$ cat src/rtl/brick_hit_queue.sv
// Turns per-pixel bullet/brick overlap hits into de-duplicated grid-cell collision events
// and presents them one at a time as a pulse train with guaranteed low gaps.
module brick_hit_queue #(
    parameter int BLOCK_SHIFT = 5,
    parameter int COLS        = 17,
    parameter int ROWS        = 14,
    parameter int DEPTH       = 4,
    parameter int HOLD_CYCLES = 2,
    parameter int GAP_CYCLES  = 2
) (
    input  logic                         clk,
    input  logic                         resetN,
    input  logic [10:0]                  pixelX,
    input  logic [10:0]                  pixelY,
    input  logic [10:0]                  topLeftX,
    input  logic [10:0]                  topLeftY,
    input  logic                         hitRequest,
    input  logic                         startOfFrame,
    output logic [4:0]                   brickCollisionX,
    output logic [3:0]                   brickCollisionY,
    output logic                         collision,
    output logic                         overflow,
    output logic [$clog2(DEPTH+1)-1:0]   queueCount,
    output logic [1:0]                   dbg_state_o
);

    localparam int PW   = (DEPTH > 1) ? $clog2(DEPTH) : 1;
    localparam int CW   = $clog2(DEPTH + 1);
    localparam int MAXC = (HOLD_CYCLES > GAP_CYCLES) ? HOLD_CYCLES : GAP_CYCLES;
    localparam int TW   = (MAXC > 1) ? $clog2(MAXC) : 1;

    typedef enum logic [1:0] {S_IDLE, S_ASSERT, S_GAP} state_t;

    // Input stage: pixel -> cell, out-of-grid hits filtered before dedup
    logic signed [11:0] dx, dy, col_s, row_s;
    logic               in_grid;
    logic               hit_q, sof_q;
    logic [4:0]         hit_col_q;
    logic [3:0]         hit_row_q;

    assign dx      = $signed({1'b0, pixelX}) - $signed({1'b0, topLeftX});
    assign dy      = $signed({1'b0, pixelY}) - $signed({1'b0, topLeftY});
    assign col_s   = dx >>> BLOCK_SHIFT;
    assign row_s   = dy >>> BLOCK_SHIFT;
    assign in_grid = !dx[11] && !dy[11] && (col_s < $signed(12'(COLS))) &&
                     (row_s < $signed(12'(ROWS)));

    always_ff @(posedge clk or negedge resetN) begin
        if (!resetN) begin
            hit_q     <= 1'b0;
            sof_q     <= 1'b0;
            hit_col_q <= '0;
            hit_row_q <= '0;
        end else begin
            hit_q     <= hitRequest && in_grid;
            sof_q     <= startOfFrame;
            hit_col_q <= col_s[4:0];
            hit_row_q <= row_s[3:0];
        end
    end

    // Seen list and FIFO
    logic [4:0]      seen_col_q [DEPTH];
    logic [3:0]      seen_row_q [DEPTH];
    logic [CW-1:0]   seen_cnt_q, seen_cnt_eff;
    logic [8:0]      mem_q [DEPTH];
    logic [PW-1:0]   wr_ptr_q, rd_ptr_q;
    logic [CW-1:0]   count_q;
    logic            match, is_new, pop, accept, drop;
    state_t          state_q, state_d;
    logic [TW-1:0]   timer_q, timer_d;
    logic [4:0]      x_q;
    logic [3:0]      y_q;
    logic            overflow_q;

    // A frame start in the same cycle as a hit clears the list before the hit is looked up
    always_comb begin
        match = 1'b0;
        for (int i = 0; i < DEPTH; i++) begin
            if ((CW'(i) < seen_cnt_q) && (seen_col_q[i] == hit_col_q) &&
                (seen_row_q[i] == hit_row_q))
                match = 1'b1;
        end
        if (sof_q)
            match = 1'b0;
    end

    assign seen_cnt_eff = sof_q ? '0 : seen_cnt_q;
    assign is_new       = hit_q && !match;
    assign pop          = (state_q == S_IDLE) && (count_q != '0);
    assign accept       = is_new && (seen_cnt_eff < CW'(DEPTH)) &&
                          ((count_q < CW'(DEPTH)) || pop);
    assign drop         = is_new && !accept;

    always_ff @(posedge clk) begin
        if (accept) begin
            seen_col_q[seen_cnt_eff[PW-1:0]] <= hit_col_q;
            seen_row_q[seen_cnt_eff[PW-1:0]] <= hit_row_q;
            mem_q[wr_ptr_q]                  <= {hit_col_q, hit_row_q};
        end
    end

    always_ff @(posedge clk or negedge resetN) begin
        if (!resetN) begin
            seen_cnt_q <= '0;
            wr_ptr_q   <= '0;
            rd_ptr_q   <= '0;
            count_q    <= '0;
            overflow_q <= 1'b0;
        end else begin
            overflow_q <= drop;
            seen_cnt_q <= accept ? seen_cnt_eff + 1'b1 : seen_cnt_eff;
            if (accept)
                wr_ptr_q <= (wr_ptr_q == PW'(DEPTH - 1)) ? '0 : wr_ptr_q + 1'b1;
            if (pop)
                rd_ptr_q <= (rd_ptr_q == PW'(DEPTH - 1)) ? '0 : rd_ptr_q + 1'b1;
            if (accept && !pop)
                count_q <= count_q + 1'b1;
            else if (pop && !accept)
                count_q <= count_q - 1'b1;
        end
    end

    // Presentation FSM: one IDLE cycle between events gives period HOLD+GAP+1
    always_comb begin
        state_d = state_q;
        timer_d = timer_q;
        case (state_q)
            S_IDLE: begin
                timer_d = '0;
                if (count_q != '0)
                    state_d = S_ASSERT;
            end
            S_ASSERT: begin
                if (timer_q == TW'(HOLD_CYCLES - 1)) begin
                    state_d = S_GAP;
                    timer_d = '0;
                end else begin
                    timer_d = timer_q + 1'b1;
                end
            end
            S_GAP: begin
                if (timer_q == TW'(GAP_CYCLES - 1)) begin
                    state_d = S_IDLE;
                    timer_d = '0;
                end else begin
                    timer_d = timer_q + 1'b1;
                end
            end
            default: begin
                state_d = S_IDLE;
                timer_d = '0;
            end
        endcase
    end

    always_ff @(posedge clk or negedge resetN) begin
        if (!resetN) begin
            state_q <= S_IDLE;
            timer_q <= '0;
            x_q     <= '0;
            y_q     <= '0;
        end else begin
            state_q <= state_d;
            timer_q <= timer_d;
            if (pop) begin
                x_q <= mem_q[rd_ptr_q][8:4];
                y_q <= mem_q[rd_ptr_q][3:0];
            end
        end
    end

    assign collision       = (state_q == S_ASSERT);
    assign brickCollisionX = x_q;
    assign brickCollisionY = y_q;
    assign overflow        = overflow_q;
    assign queueCount      = count_q;
    assign dbg_state_o     = state_q;

endmodule

$ cat config.mk
export PLATFORM = asap7
export DESIGN_NAME = brick_hit_queue
export DESIGN_NICKNAME = d
export VERILOG_FILES = /design/src/rtl/brick_hit_queue.sv
export SDC_FILE = /design/constraint.sdc
export NUM_CORES = 1
export LEC_CHECK = 0
export BUFFER_PORTS_ARGS = -buffer_cell BUFx2_ASAP7_75t_R
export CORE_MARGIN = 2
export CORE_UTILIZATION = 25
export CORNER = TC
export DETAILED_ROUTE_END_ITERATION = 10
export GPL_ROUTABILITY_DRIVEN = 0
export SYNTH_ARGS = -nofsm -noshare
export SYNTH_HDL_FRONTEND = slang
export SYNTH_SLANG_ARGS = --single-unit
$ cat constraint.sdc
# times in ps, capacitances in fF
create_clock -name clk -period 620 [get_ports clk]
set_input_delay 0 -clock clk [delete_from_list [all_inputs] [get_ports clk]]
set_output_delay 0 -clock clk [all_outputs]
set_load 5 [all_outputs]
Word level (Yosys, flattened, before mapping) --
Memory sizes are Yosys's and may differ from the RTL's. A register that Yosys moved wholly into a read port is not among the register bits. Cells that the tools add are included.
Word-level totals: bits in registers 25, bits in writable memories 72, input bits 48, word-level logic and storage cells 95, memories kept 3
Operators by class: $add $sub $neg 8, $lt $le $gt $ge 8, eq/ne operators 15, multiplexer cells 19, reduce and logical (&&, ||, !) cells 31
Memory list:
- mem_q | words 4, width 9, read ports 1, clocked after memory_dff 1, write ports 1, RTL line 66 | logic [8:0] mem_q [DEPTH];
- seen_col_q | words 4, width 5, read ports 4, clocked after memory_dff 0, write ports 1, RTL line 63 | logic [4:0] seen_col_q [DEPTH];
- seen_row_q | words 4, width 4, read ports 4, clocked after memory_dff 0, write ports 1, RTL line 64 | logic [3:0] seen_row_q [DEPTH];
Operators by type and width (count):
- $sub 11x11->12 | 2
- $eq 5x5->1 | 4
- $logic_and 1x1->1 | 19
- $eq 4x4->1 | 4
- $mux 3 | 4
- $mux 2 | 5
- $mux 1 | 9
- $lt 7x5->1 const B | 1
- $lt 7x6->1 const B | 1
- $add 3x1->3 const B | 2
- $eq 2x2->1 const B | 3
- $logic_not 1->1 | 6
- $lt 1x3->1 const A | 2
- $lt 2x3->1 const A | 2
- $lt 3x3->1 const B | 2
- $pmux 2 s3 | 1
- $add 2x1->2 const B | 2
- $ne 2x1->1 const B | 2
- $reduce_and 3->1 | 1
- $reduce_bool 3->1 | 1
- $sub 3x1->3 const B | 1
- $eq 2x1->1 const B | 1
- $logic_not 2->1 | 1
- $ne 2x2->1 const B | 1
- 4 further kinds | 4

Longest topological paths before layout --
Gate-level depths: netlist of the first run.
word-level depth 16, gate-level depth with buffers 14, mapped depth without buffers 11

Least setup slack after synthesis of the first run --
No wires, ideal clock.
path kind flip-flop to flip-flop, start register hit_col_q[4], end register count_q[1], in the netlist queueCount[1], setup time 19.2 ps, arrival time 402.8 ps, required time 600.8 ps, slack 198.0 ps, stages on the path, launching flop included 13, path buffers 3, clock period less this slack 422.0 ps, path through DFFASRHQNx1 -> BUFx12f -> XOR2x1 -> OR4x1 -> OR4x1 -> AND4x1 -> OA211x2 -> BUFx6f -> BUFx12f -> NAND2x1 -> FAx1 -> NAND2x1 -> OA21x2
On the way: word-level cells in the longest chain between the ends 15
Ends and longest elaborated chain:
- start: declaration | RTL line 38 | logic [4:0] hit_col_q;
- start signal: assignment | RTL line 57 | hit_col_q <= col_s[4:0];
- $eq 5x5->1 | RTL line 80 | if ((CW'(i) < seen_cnt_q) && (seen_col_q[i] == hit_col_q) &&
- $logic_and 1x1->1 (2 in a row) | RTL line 80
- $mux 1 (3 in a row) | RTL line 80
- $mux 1 * | RTL line 80
- $mux 1 * | RTL line 84 | if (sof_q)
- $logic_not 1->1 * | RTL line 89 | assign is_new = hit_q && !match;
- $logic_and 1x1->1 * | RTL line 89
- $logic_and 1x1->1 * (2 in a row) | RTL line 91 | assign accept = is_new && (seen_cnt_eff < CW'(DEPTH)) &&
- $logic_not 1->1 | RTL line 119 | else if (pop && !accept)
- $logic_and 1x1->1 | RTL line 119
- $reduce_bool 2->1 (no line)
- end signal: assignment | RTL line 118 | count_q <= count_q + 1'b1;
- end signal: assignment | RTL line 120 | count_q <= count_q - 1'b1;
- end: declaration | RTL line 68 | logic [CW-1:0] count_q;
Every way passes the cells marked *; elsewhere a longest branch is shown, timed or not. A chain may end at the register's enable or synchronous reset.

Worst setup path after layout of the first run --
start register hit_col_q[2], end memory seen_col_q[1][4]
On the way: word-level cells in the longest chain between the ends 14
Ends and longest elaborated chain:
- $eq 5x5->1 | RTL line 80
- $logic_and 1x1->1 (2 in a row) | RTL line 80
- $mux 1 (3 in a row) | RTL line 80
- $mux 1 * | RTL line 80
- $mux 1 * | RTL line 84
- $logic_not 1->1 * | RTL line 89
- $logic_and 1x1->1 * | RTL line 89
- $logic_and 1x1->1 * (2 in a row) | RTL line 91
- $mux 1 * | RTL line 96 | if (accept) begin
- $mux 1 (not written as such) * | RTL line 97 | seen_col_q[seen_cnt_eff[PW-1:0]] <= hit_col_q;
- end: declaration | RTL line 63
Marked as above.

==> results of run 1 <==
-- critical path, stage by stage (launching register included) --
cell	delay (ps)
DFFASRHQNx1	117
XOR2x2	46
OR4x1	38
OR4x1	36
AND4x1	22
OA211x2	54
BUFx3	46
AND3x1	47
AND2x2	33
AOI21x1	12
-- what timing repair did --
| item | CTS | global route |
|---|---|---|
| resized for setup | 0 | 0 |
| setup buffers | 0 | 0 |
| hold buffers | 45 | 1 |
| hold endpoints to repair | 45 | 1 |
| setup endpoints to repair | 0 | 0 |
-- routing by layer --
metal  up-vias  routed length, µm  track usage (%)
M1        2287                  -                -
M2        2971                729            8.916
M3         138                719            7.102
M4          18                114            1.810
M5           0                 16           0.5675
M6           0                  0                0
M7           -                  0                0
-- where the power goes --
group,switching (µW),internal [µW]
clock,69.1,37.7
sequential,43.0,256
combinational,130,145
total,242,439
-- registers in the layout (all words and copies together) (netlist names), 2 cells and up --
register / count
brickCollisionX: 5
brickCollisionY: 4
dbg_state_o: 2
hit_col_q: 5
hit_row_q: 4
mem_q: 36
queueCount: 3
rd_ptr_q: 2
seen_cnt_q: 3
seen_col_q: 20
seen_row_q: 16
wr_ptr_q: 2
-- path summary, 6_finish.rpt --
| check | end | cells past startpoint |
|---|---|---|
| max in group asynchronous | seen_cnt_q[1] | 4 |
| max reg2reg | seen_col_q[1][4] | 9 |
| min | brickCollisionY[1] | 4 |
| max | seen_col_q[1][4] | 9 |
| min reg2reg | mem_q[0][1] | 1 |
| min in group clk | hit_row_q[1] | 4 |
-- synth_stat cells, drive strengths merged, types with 13 or more instances --
| cell | count | share of area, % |
|---|---|---|
| AO21 | 17 | 1.7 |
| OR4 | 13 | 1.5 |
| OA211 | 27 | 3.6 |
| INV | 75 | 3.7 |
| NAND2 | 57 | 5.8 |
| AND2 | 59 | 5.9 |
| BUF | 28 | 3.9 |
| OR3 | 20 | 2.0 |
| AND3 | 20 | 2.0 |
| AOI21 | 53 | 7.0 |
| DFFASRHQN | 34 | 15 |
| XNOR2 | 23 | 4.2 |
| XOR2 | 42 | 7.7 |
| OA21 | 39 | 4.5 |
| DFFHQN | 72 | 24 |
-- per-stage QoR --
stage	total power [µW]	setup WS [ps]
6_report	680.5	143.1
5_1_grt	707.7	127.3
4_1_cts	686.1	146.4
3_5_place_dp	577.6	148.7
3_3_place_gp	576.0	148.9
2_1_floorplan	538.5	198.0
-- final cells by class --
type	instances	area share, %
inverter	75	3.278
multi-input combinational	418	47.28
tie	34	1.486
timing repair buffer	111	8.115
clock inverter	5	0.8596
tap	136	3.963
sequential	106	33.86
clock buffer	11	1.166
-- kinds of logic (layout without fill, tap and decap cells) --
group / Yosys count / after routing / synth area share [%]
other: 1 / 34 / 0.04972
adders and majority gates: 9 / 9 / 1.425
and+or+nand+nor: 189 / 189 / 20.15
buffers and inverters: 103 / 202 / 7.657
xor gates and xnor gates: 65 / 65 / 11.90
DFF: 106 / 106 / 38.52
AOI/OAI and AO/OA: 155 / 155 / 20.30
==> flow_summary.toml, run 1 <==
[outcome]
status = "finished, violations left"
violations = "hold timing"

[layout]
multi_input_area_um2 = 47.31
fillCellCount = 1530
seq_area_um2 = 33.88
stdcell_area_um2 = 100.1
final_common_cell = "BUFx2"
final_core_util_pct = 29.17
final_cell_mix = "110 x BUFx2, 75 x INVx1, 72 x DFFHQNx1, 59 x AND2x2, 55 x NAND2x1"
syn2layout_area_growth_pct = 13.75
final_nets = 804
antenna_cells = 0
final_cells = 896
drive_gt1_share_pct = 44.74

[routing]
routed_via_density = 6.042
drtAntennaViolNets = 0
first_pass_iters = 3
drt-initial-drc-count = 102
drc_errors = 0
wl_um = 1580
wire_per_inst_um = 1.763
via_count = 5414

[worst_setup_path]
r2r-start = "hit_col_q[2]"
endpoint_kind = "flop"
start_kind = "flop"
rrSetupSlack_ps = 143
crit_arrival_ps = 529
startpoint = "hit_col_q[2]"
crit_type = "flop to flop"
critPathRequiredTime_ps = 672
crit_fanout = 17

[yosys]
yosys_register_bits = 106
synth_area_um2 = 87.98
synth_async_sr_flop_share_pct = 32.08
synth_warnings = 1
ys.flop_type = "DFFHQNx1"
synthCells = 628
ys_seq_area_share_pct = 38.52
ys_types = 41
synth.avg_cell_area_um2 = 0.1401

[placement]
numPortBuffers = 63
post-place-cells = 834
dpl.hpwl_um = 1178
place_area_um2 = 94.70

[floorplanning]
die_width_um = 22.76
die_y_um = 22.76
fp.coreArea_um2 = 343.0
initial_core_util_pct = 25.65
boundaryPins = 64
dieArea_um2 = 518.0
row_count = 68

[pwr]
ir_drop_uv = 1953
leakagePower_uw = 0.08150
p_per_area_nw_per_um2 = 6800

[sta]
slew_viol_final = 0
fin_crit_ps = 476.9
fin_setup_tns_ps = 0
final_hold_viol_count = 5
setup_viol = 0
rsz0062_at_grt = "false"
max_slew_margin_pct = 48.04
min_period_over_period_pct = 76.92
whs_ps = -0.8615
tightest_slew_ps = 166.3
fmax_mhz = 2097
timing.clock.skew_ps = 7.067

[global_route]
first_global_vias = 5224
grt_use_total_pct = 3.772
grt_pass1_wl_um = 2546
grt_overflow_total = 0
grt_max_degree = 39

[flow_run]
cap_violations = 0

[clocking]
clk_latency_ps = 69
cts_max_level = 3
cts_tree = "built"
clockBufferDepth = 2
path_clk_slew_ps = 33
cts_sinks = 106
cts_buffers = 9
cts_root_buffer = "BUFx4"

[worst_hold_path]
hp-class = "primary input to async pin"
Power figures use the tool's default switching activity.
==> run 2: changes to the inputs <==
Settings changed: ABC_AREA set to 1.
Clock period 620 ps to 480 ps, I/O delays scaled along.
==> flow_summary.toml, run 2 <==
[placement]
numPortBuffers = 63
post-place-cells = 1003
dpl.hpwl_um = 1348
post-place-ws_ps = 50.55

[worst_setup_path]
reg2reg_depth = 13
crit_fanout = 20
crit_cells = 13
crit_path_top_delay_cell = "DFFASRHQNx1"
cp_common_cell = "NAND2x1"
critPathRequiredTime_ps = 534
startpoint = "hit_row_q[2]"
path_cells = "BUFx3 -> XNOR2x1 -> NAND2x1 -> NOR2x1 -> NAND3x1 -> NAND2x1 -> OAI21x1 -> NAND3x2 -> NOR2x2 -> NAND2x1 -> BUFx3 -> NAND2x1 -> OAI21x1"
start_kind = "flop"
crit_end = "seen_row_q[3][0]"
crit_type = "flop to flop"
rrSetupSlack_ps = 42
slowest_delay_ps = 115
r2r-start = "hit_row_q[2]"
endpoint_kind = "flop"
path_buf_inv = 2
timing.rr.end = "seen_row_q[3][0]"
crit_arrival_ps = 492
crit_family = "simple AND/OR/NAND/NOR gates"

[layout]
final_cells = 1070
final_nets = 968
top_register = "mem_q"
final_common_cell = "INVx1"
antenna_cells = 0
drive_gt1_share_pct = 32.03
final_cell_mix = "118 x INVx1, 114 x BUFx2, 107 x NOR2x1, 80 x NAND2x1, 72 x DFFHQNx1"
syn2layout_area_growth_pct = 14.02
largest_reg_flops = 36

[sta]
fin_setup_tns_ps = 0
fin_crit_ps = 438.1
min_period_over_period_pct = 91.27
setup_viol = 0
final_hold_viol_count = 0
rsz0062_at_grt = "false"
slew_viol_final = 0
max_slew_margin_pct = 50.02
tightest_slew_ps = 159.9
fmax_mhz = 2283
timing.clock.skew_ps = 6.052
fin_ws_ps = 41.91

[clocking]
cts_max_level = 3
cts_tree = "built"
path_clk_slew_ps = 34
clockBufferDepth = 2
cts_root_buffer = "BUFx4"
cts-resized-gates = 0
postCtsHoldBufs = 51
cts_setup_buffers = 0
cts_buffers = 9
clk_latency_ps = 71
cts_sinks = 106

[pwr]
ir_drop_uv = 3349
p_per_area_nw_per_um2 = 8353
pwr-share-clk_pct = 15.7
power.share.sequential_pct = 38.4
finalPower_uw = 953.6
p_sw_uw = 376.5
combPwrFrac_pct = 46.0
intPower_uw = 577.0
leakagePower_uw = 0.08820
switching_share_pct = 39.48

[yosys]
yosys-top-cells-count = "118 x INVx1, 107 x NOR2x1, 80 x NAND2x1, 72 x DFFHQNx1, 54 x OA21x2"
ys_types = 37
yosys-top-cells-area = "DFFHQNx1 21%, DFFASRHQNx1 13%, NOR2x1 9.3%"
synth.top_cell.area_share_pct = 20.97
synth_area_um2 = 100.1
synth_async_sr_flop_share_pct = 32.08
synth.avg_cell_area_um2 = 0.1284
synth_top_cell_by_area = "DFFHQNx1"
ys_seq_area_share_pct = 33.84
yosys_register_bits = 106
synth_warnings = 1
yosysMostFrequentCell = "INVx1"
ys.flop_type = "DFFHQNx1"
synthCells = 780

[global_route]
grt_overflow_total = 0
grt_pass1_wl_um = 2910
grt_use_total_pct = 3.760
grt_max_degree = 35
first_global_vias = 5988

[routing]
drtAntennaViolNets = 0
drt-initial-drc-count = 92
wl_um = 1769
via_count = 6322
first_pass_iters = 2
drc_errors = 0
wire_per_inst_um = 1.653
routed_via_density = 5.908

[floorplanning]
initial_core_util_pct = 25.49
dieArea_um2 = 576.6
boundaryPins = 64
die_width_um = 24.01
row_count = 73
die_y_um = 24.01
fp.coreArea_um2 = 392.7

[worst_hold_path]
hp-class = "primary input to flop"
min-delay-start = "topLeftX[8]"

[flow_run]
cap_violations = 0

[outcome]
status = "finished clean"
## run 2: changes by cell type in the layout (fill, tap and decap cells not counted), sizes merged, moves of 16 or more
cell,change
AND2,-48
AO21,+35
AOI21,-31
BUF,+16
INV,+44
NAND2,+29
NOR2,+105
OA211,-19
OAI21,+45
OR3,-19
XNOR2,+17
## run 2: worst min path at each step
stage	end	slack [ps]	cells past startpoint
finish	hit_col_q[4]	4	6
global route	hit_col_q[4]	2	6
CTS	hit_col_q[4]	1	6
detailed placement	sof_q	6	1
global placement	sof_q	6	1
floorplan	brickCollisionX[0]	-21	0
## run 2: cells by family after synthesis
family,count (synthesis),share of synthesized area [%]
AO/OA/AOI/OAI,188,19.73
XOR/XNOR,79,12.89
adder cells (fa/ha/maj),2,0.3349
buffers and inverters,153,9.087
flip-flops,106,33.84
other,1,0.04369
AND/OR/NAND/NOR,251,24.07
## run 2: layout make-up
type,count,area (µm²)
tie cells,34,1.487
repair buffers,129,9.623
well taps,146,4.257
fillers,1791,278.6
clock buffers,9,0.9185
clock inverters,7,1.677
inverters,119,5.220
multi-input cells,520,57.10
flip-flops and latches,106,33.88
## run 2: per-layer routing
metal / global-route usage [%] / wire [µm]
M2: 9.039 / 807
M3: 7.143 / 804
M4: 1.491 / 130
M5: 0.6345 / 26
M6: 0 / 0
M7: 0 / 0
## run 2: tightest hold or removal path, cell delays in order
cell and delay [ps]:
BUFx2 13, INVx1 7, NOR2x1 11, NOR2x1 14
XOR2x2 29, BUFx2 19
## run 2: power groups by stage
stage	Clock, µW	Combinational (µW)	Sequential, µW
floorplan	0	395	357
global placement	0	428	377
detailed placement	0	431	378
CTS	152	443	367
global route	161	461	370
finish	150	438	366
## run 2: through the flow
step                hold slack [ps]  area, µm²  utilization (%)
floorplan                    -21.16      101.6                -
global placement              5.668      107.8            27.46
detailed placement            5.918      107.8            27.46
CTS                           1.118      114.2            29.07
global route                  1.696      114.2            29.07
finish                        3.547      114.2            29.07
==> run 3: changes to the inputs <==
Settings changed: ABC_AREA 1 to not set, SETUP_SLACK_MARGIN set to 15.0.
==> flow_summary.toml, run 3 (synthesis results as in run 1) <==
[clocking]
cts_root_buffer = "BUFx4"
path_clk_slew_ps = 35
clk_latency_ps = 70
cts_setup_buffers = 0
cts_sinks = 106
cts_tree = "built"
clockBufferDepth = 2
cts_max_level = 3
cts_buffers = 9

[pwr]
pwr-share-clk_pct = 16.5
p_sw_uw = 322.6
leakagePower_uw = 0.08377
power.share.sequential_pct = 42.0
intPower_uw = 575.0
switching_share_pct = 35.94
finalPower_uw = 897.7
p_per_area_nw_per_um2 = 8855
ir_drop_uv = 2575
combPwrFrac_pct = 41.6

[sta]
tightest_slew_ps = 170.3
setup_viol = 0
rsz0062_at_grt = "false"
whs_ps = -1.348
min_period_over_period_pct = 90.99
timing.clock.skew_ps = 6.755
max_slew_margin_pct = 46.79
fmax_mhz = 2290
fin_crit_ps = 436.7
fin_setup_tns_ps = 0
final_hold_viol_count = 7
slew_viol_final = 0

[routing]
routed_via_density = 6.101
drt-initial-drc-count = 116
wl_um = 1592
first_pass_iters = 3
wire_per_inst_um = 1.748
drc_errors = 0
via_count = 5558
drtAntennaViolNets = 0

[worst_setup_path]
start_kind = "flop"
path_buf_inv = 0
endpoint_kind = "flop"
slowest_delay_ps = 99
crit_type = "flop to flop"
rrSetupSlack_ps = 43
crit_path_top_delay_cell = "DFFASRHQNx1"
crit_fanout = 10
crit_arrival_ps = 491
path_cells = "XOR2x2 -> OR4x1 -> OR4x1 -> AND4x1 -> OA211x2 -> NAND2x1 -> FAx1 -> NAND2x1 -> OA21x2"
critPathRequiredTime_ps = 534
crit_family = "simple AND/OR/NAND/NOR gates"

[placement]
place_area_um2 = 95.89
numPortBuffers = 63
dpl.hpwl_um = 1206

[outcome]
status = "finished, violations left"
violations = "hold timing"

[layout]
final_cell_mix = "111 x BUFx2, 75 x INVx1, 72 x DFFHQNx1, 59 x AND2x2, 55 x NAND2x1"
top_register = "mem_q"
drive_gt1_share_pct = 45.81
antenna_cells = 0
final_common_cell = "BUFx2"
fillCellCount = 1537
syn2layout_area_growth_pct = 15.23
largest_reg_flops = 36
stdcell_area_um2 = 101.4
final_nets = 819

[floorplanning]
die_y_um = 22.76
die_width_um = 22.76
initial_core_util_pct = 25.65
boundaryPins = 64
dieArea_um2 = 518.0
row_count = 68
fp.coreArea_um2 = 343.0

[worst_hold_path]
hp-class = "primary input to async pin"

[global_route]
first_global_vias = 5163
grt_overflow_total = 0
grt_pass1_wl_um = 2582
grt_max_degree = 39
grt_use_total_pct = 3.815

[flow_run]
cap_violations = 0
run 3: path summary, 6_finish.rpt:
check / endpoint / depth (start not counted) / startpoint
setup / recovery: queueCount[1] / 9 / hit_row_q[0]
hold / removal: brickCollisionY[1] / 4 / resetN
setup reg to reg: queueCount[1] / 9 / hit_row_q[0]
hold reg to reg: mem_q[2][1] / 1 / mem_q[2][1]
max in group asynchronous: seen_cnt_q[2] / 4 / resetN
min in group clk: hit_col_q[2] / 5 / pixelX[7]
run 3: through the flow:
| stage | hold WS (ps) | instances | util [%] | setup WS (ps) |
|---|---|---|---|---|
| after floorplan | -21.16 | 661 | - | 57.96 |
| after global placement | 6.299 | 847 | 27.95 | 52.10 |
| after detailed placement | 6.136 | 847 | 27.95 | 48.10 |
| after CTS | 0.3979 | 911 | 29.55 | 40.75 |
| after global routing | 1.082 | 911 | 29.55 | 25.95 |
| final | -1.348 | 911 | 29.55 | 43.26 |
run 3: repair_timing:
action                    in CTS  in global routing
hold endpoints to repair      45                  0
hold buffers                  48                  0
gates resized for setup        0                  0
run 3: worst register-to-register path, stage by stage, from the launching register on:
cell and delay [ps]:
DFFASRHQNx1 99, XOR2x2 42, OR4x1 39, OR4x1 40, AND4x1 21, OA211x2 51
NAND2x1 33, FAx1 52, NAND2x1 21, OA21x2 23
run 3: power by group through the flow:
stage	logic [µW]	clock network (µW)	registers, µW
after floorplan	325	0	370
after detailed placement	366	0	388
final	373	148	377
after CTS	378	151	377
after global routing	393	157	381
after global placement	364	0	388
run 3: layout make-up:
cell class	count	area, µm²	area share, %
Multi-Input combinational cell	418	47.31	46.67
Sequential cell	106	33.88	33.42
Timing Repair Buffer	126	9.462	9.334
Tap cell	136	3.966	3.912
Inverter	75	3.281	3.236
Tie cell	34	1.487	1.467
Clock buffer	10	1.094	1.079
Clock inverter	6	0.8894	0.8773
run 3: metal layers:
layer  wire length (µm)  GRT usage (%)
M2                  748          9.305
M3                  705          7.004
M4                  117          1.734
M5                   20         0.5830
M6                    0              0
M7                    0              0
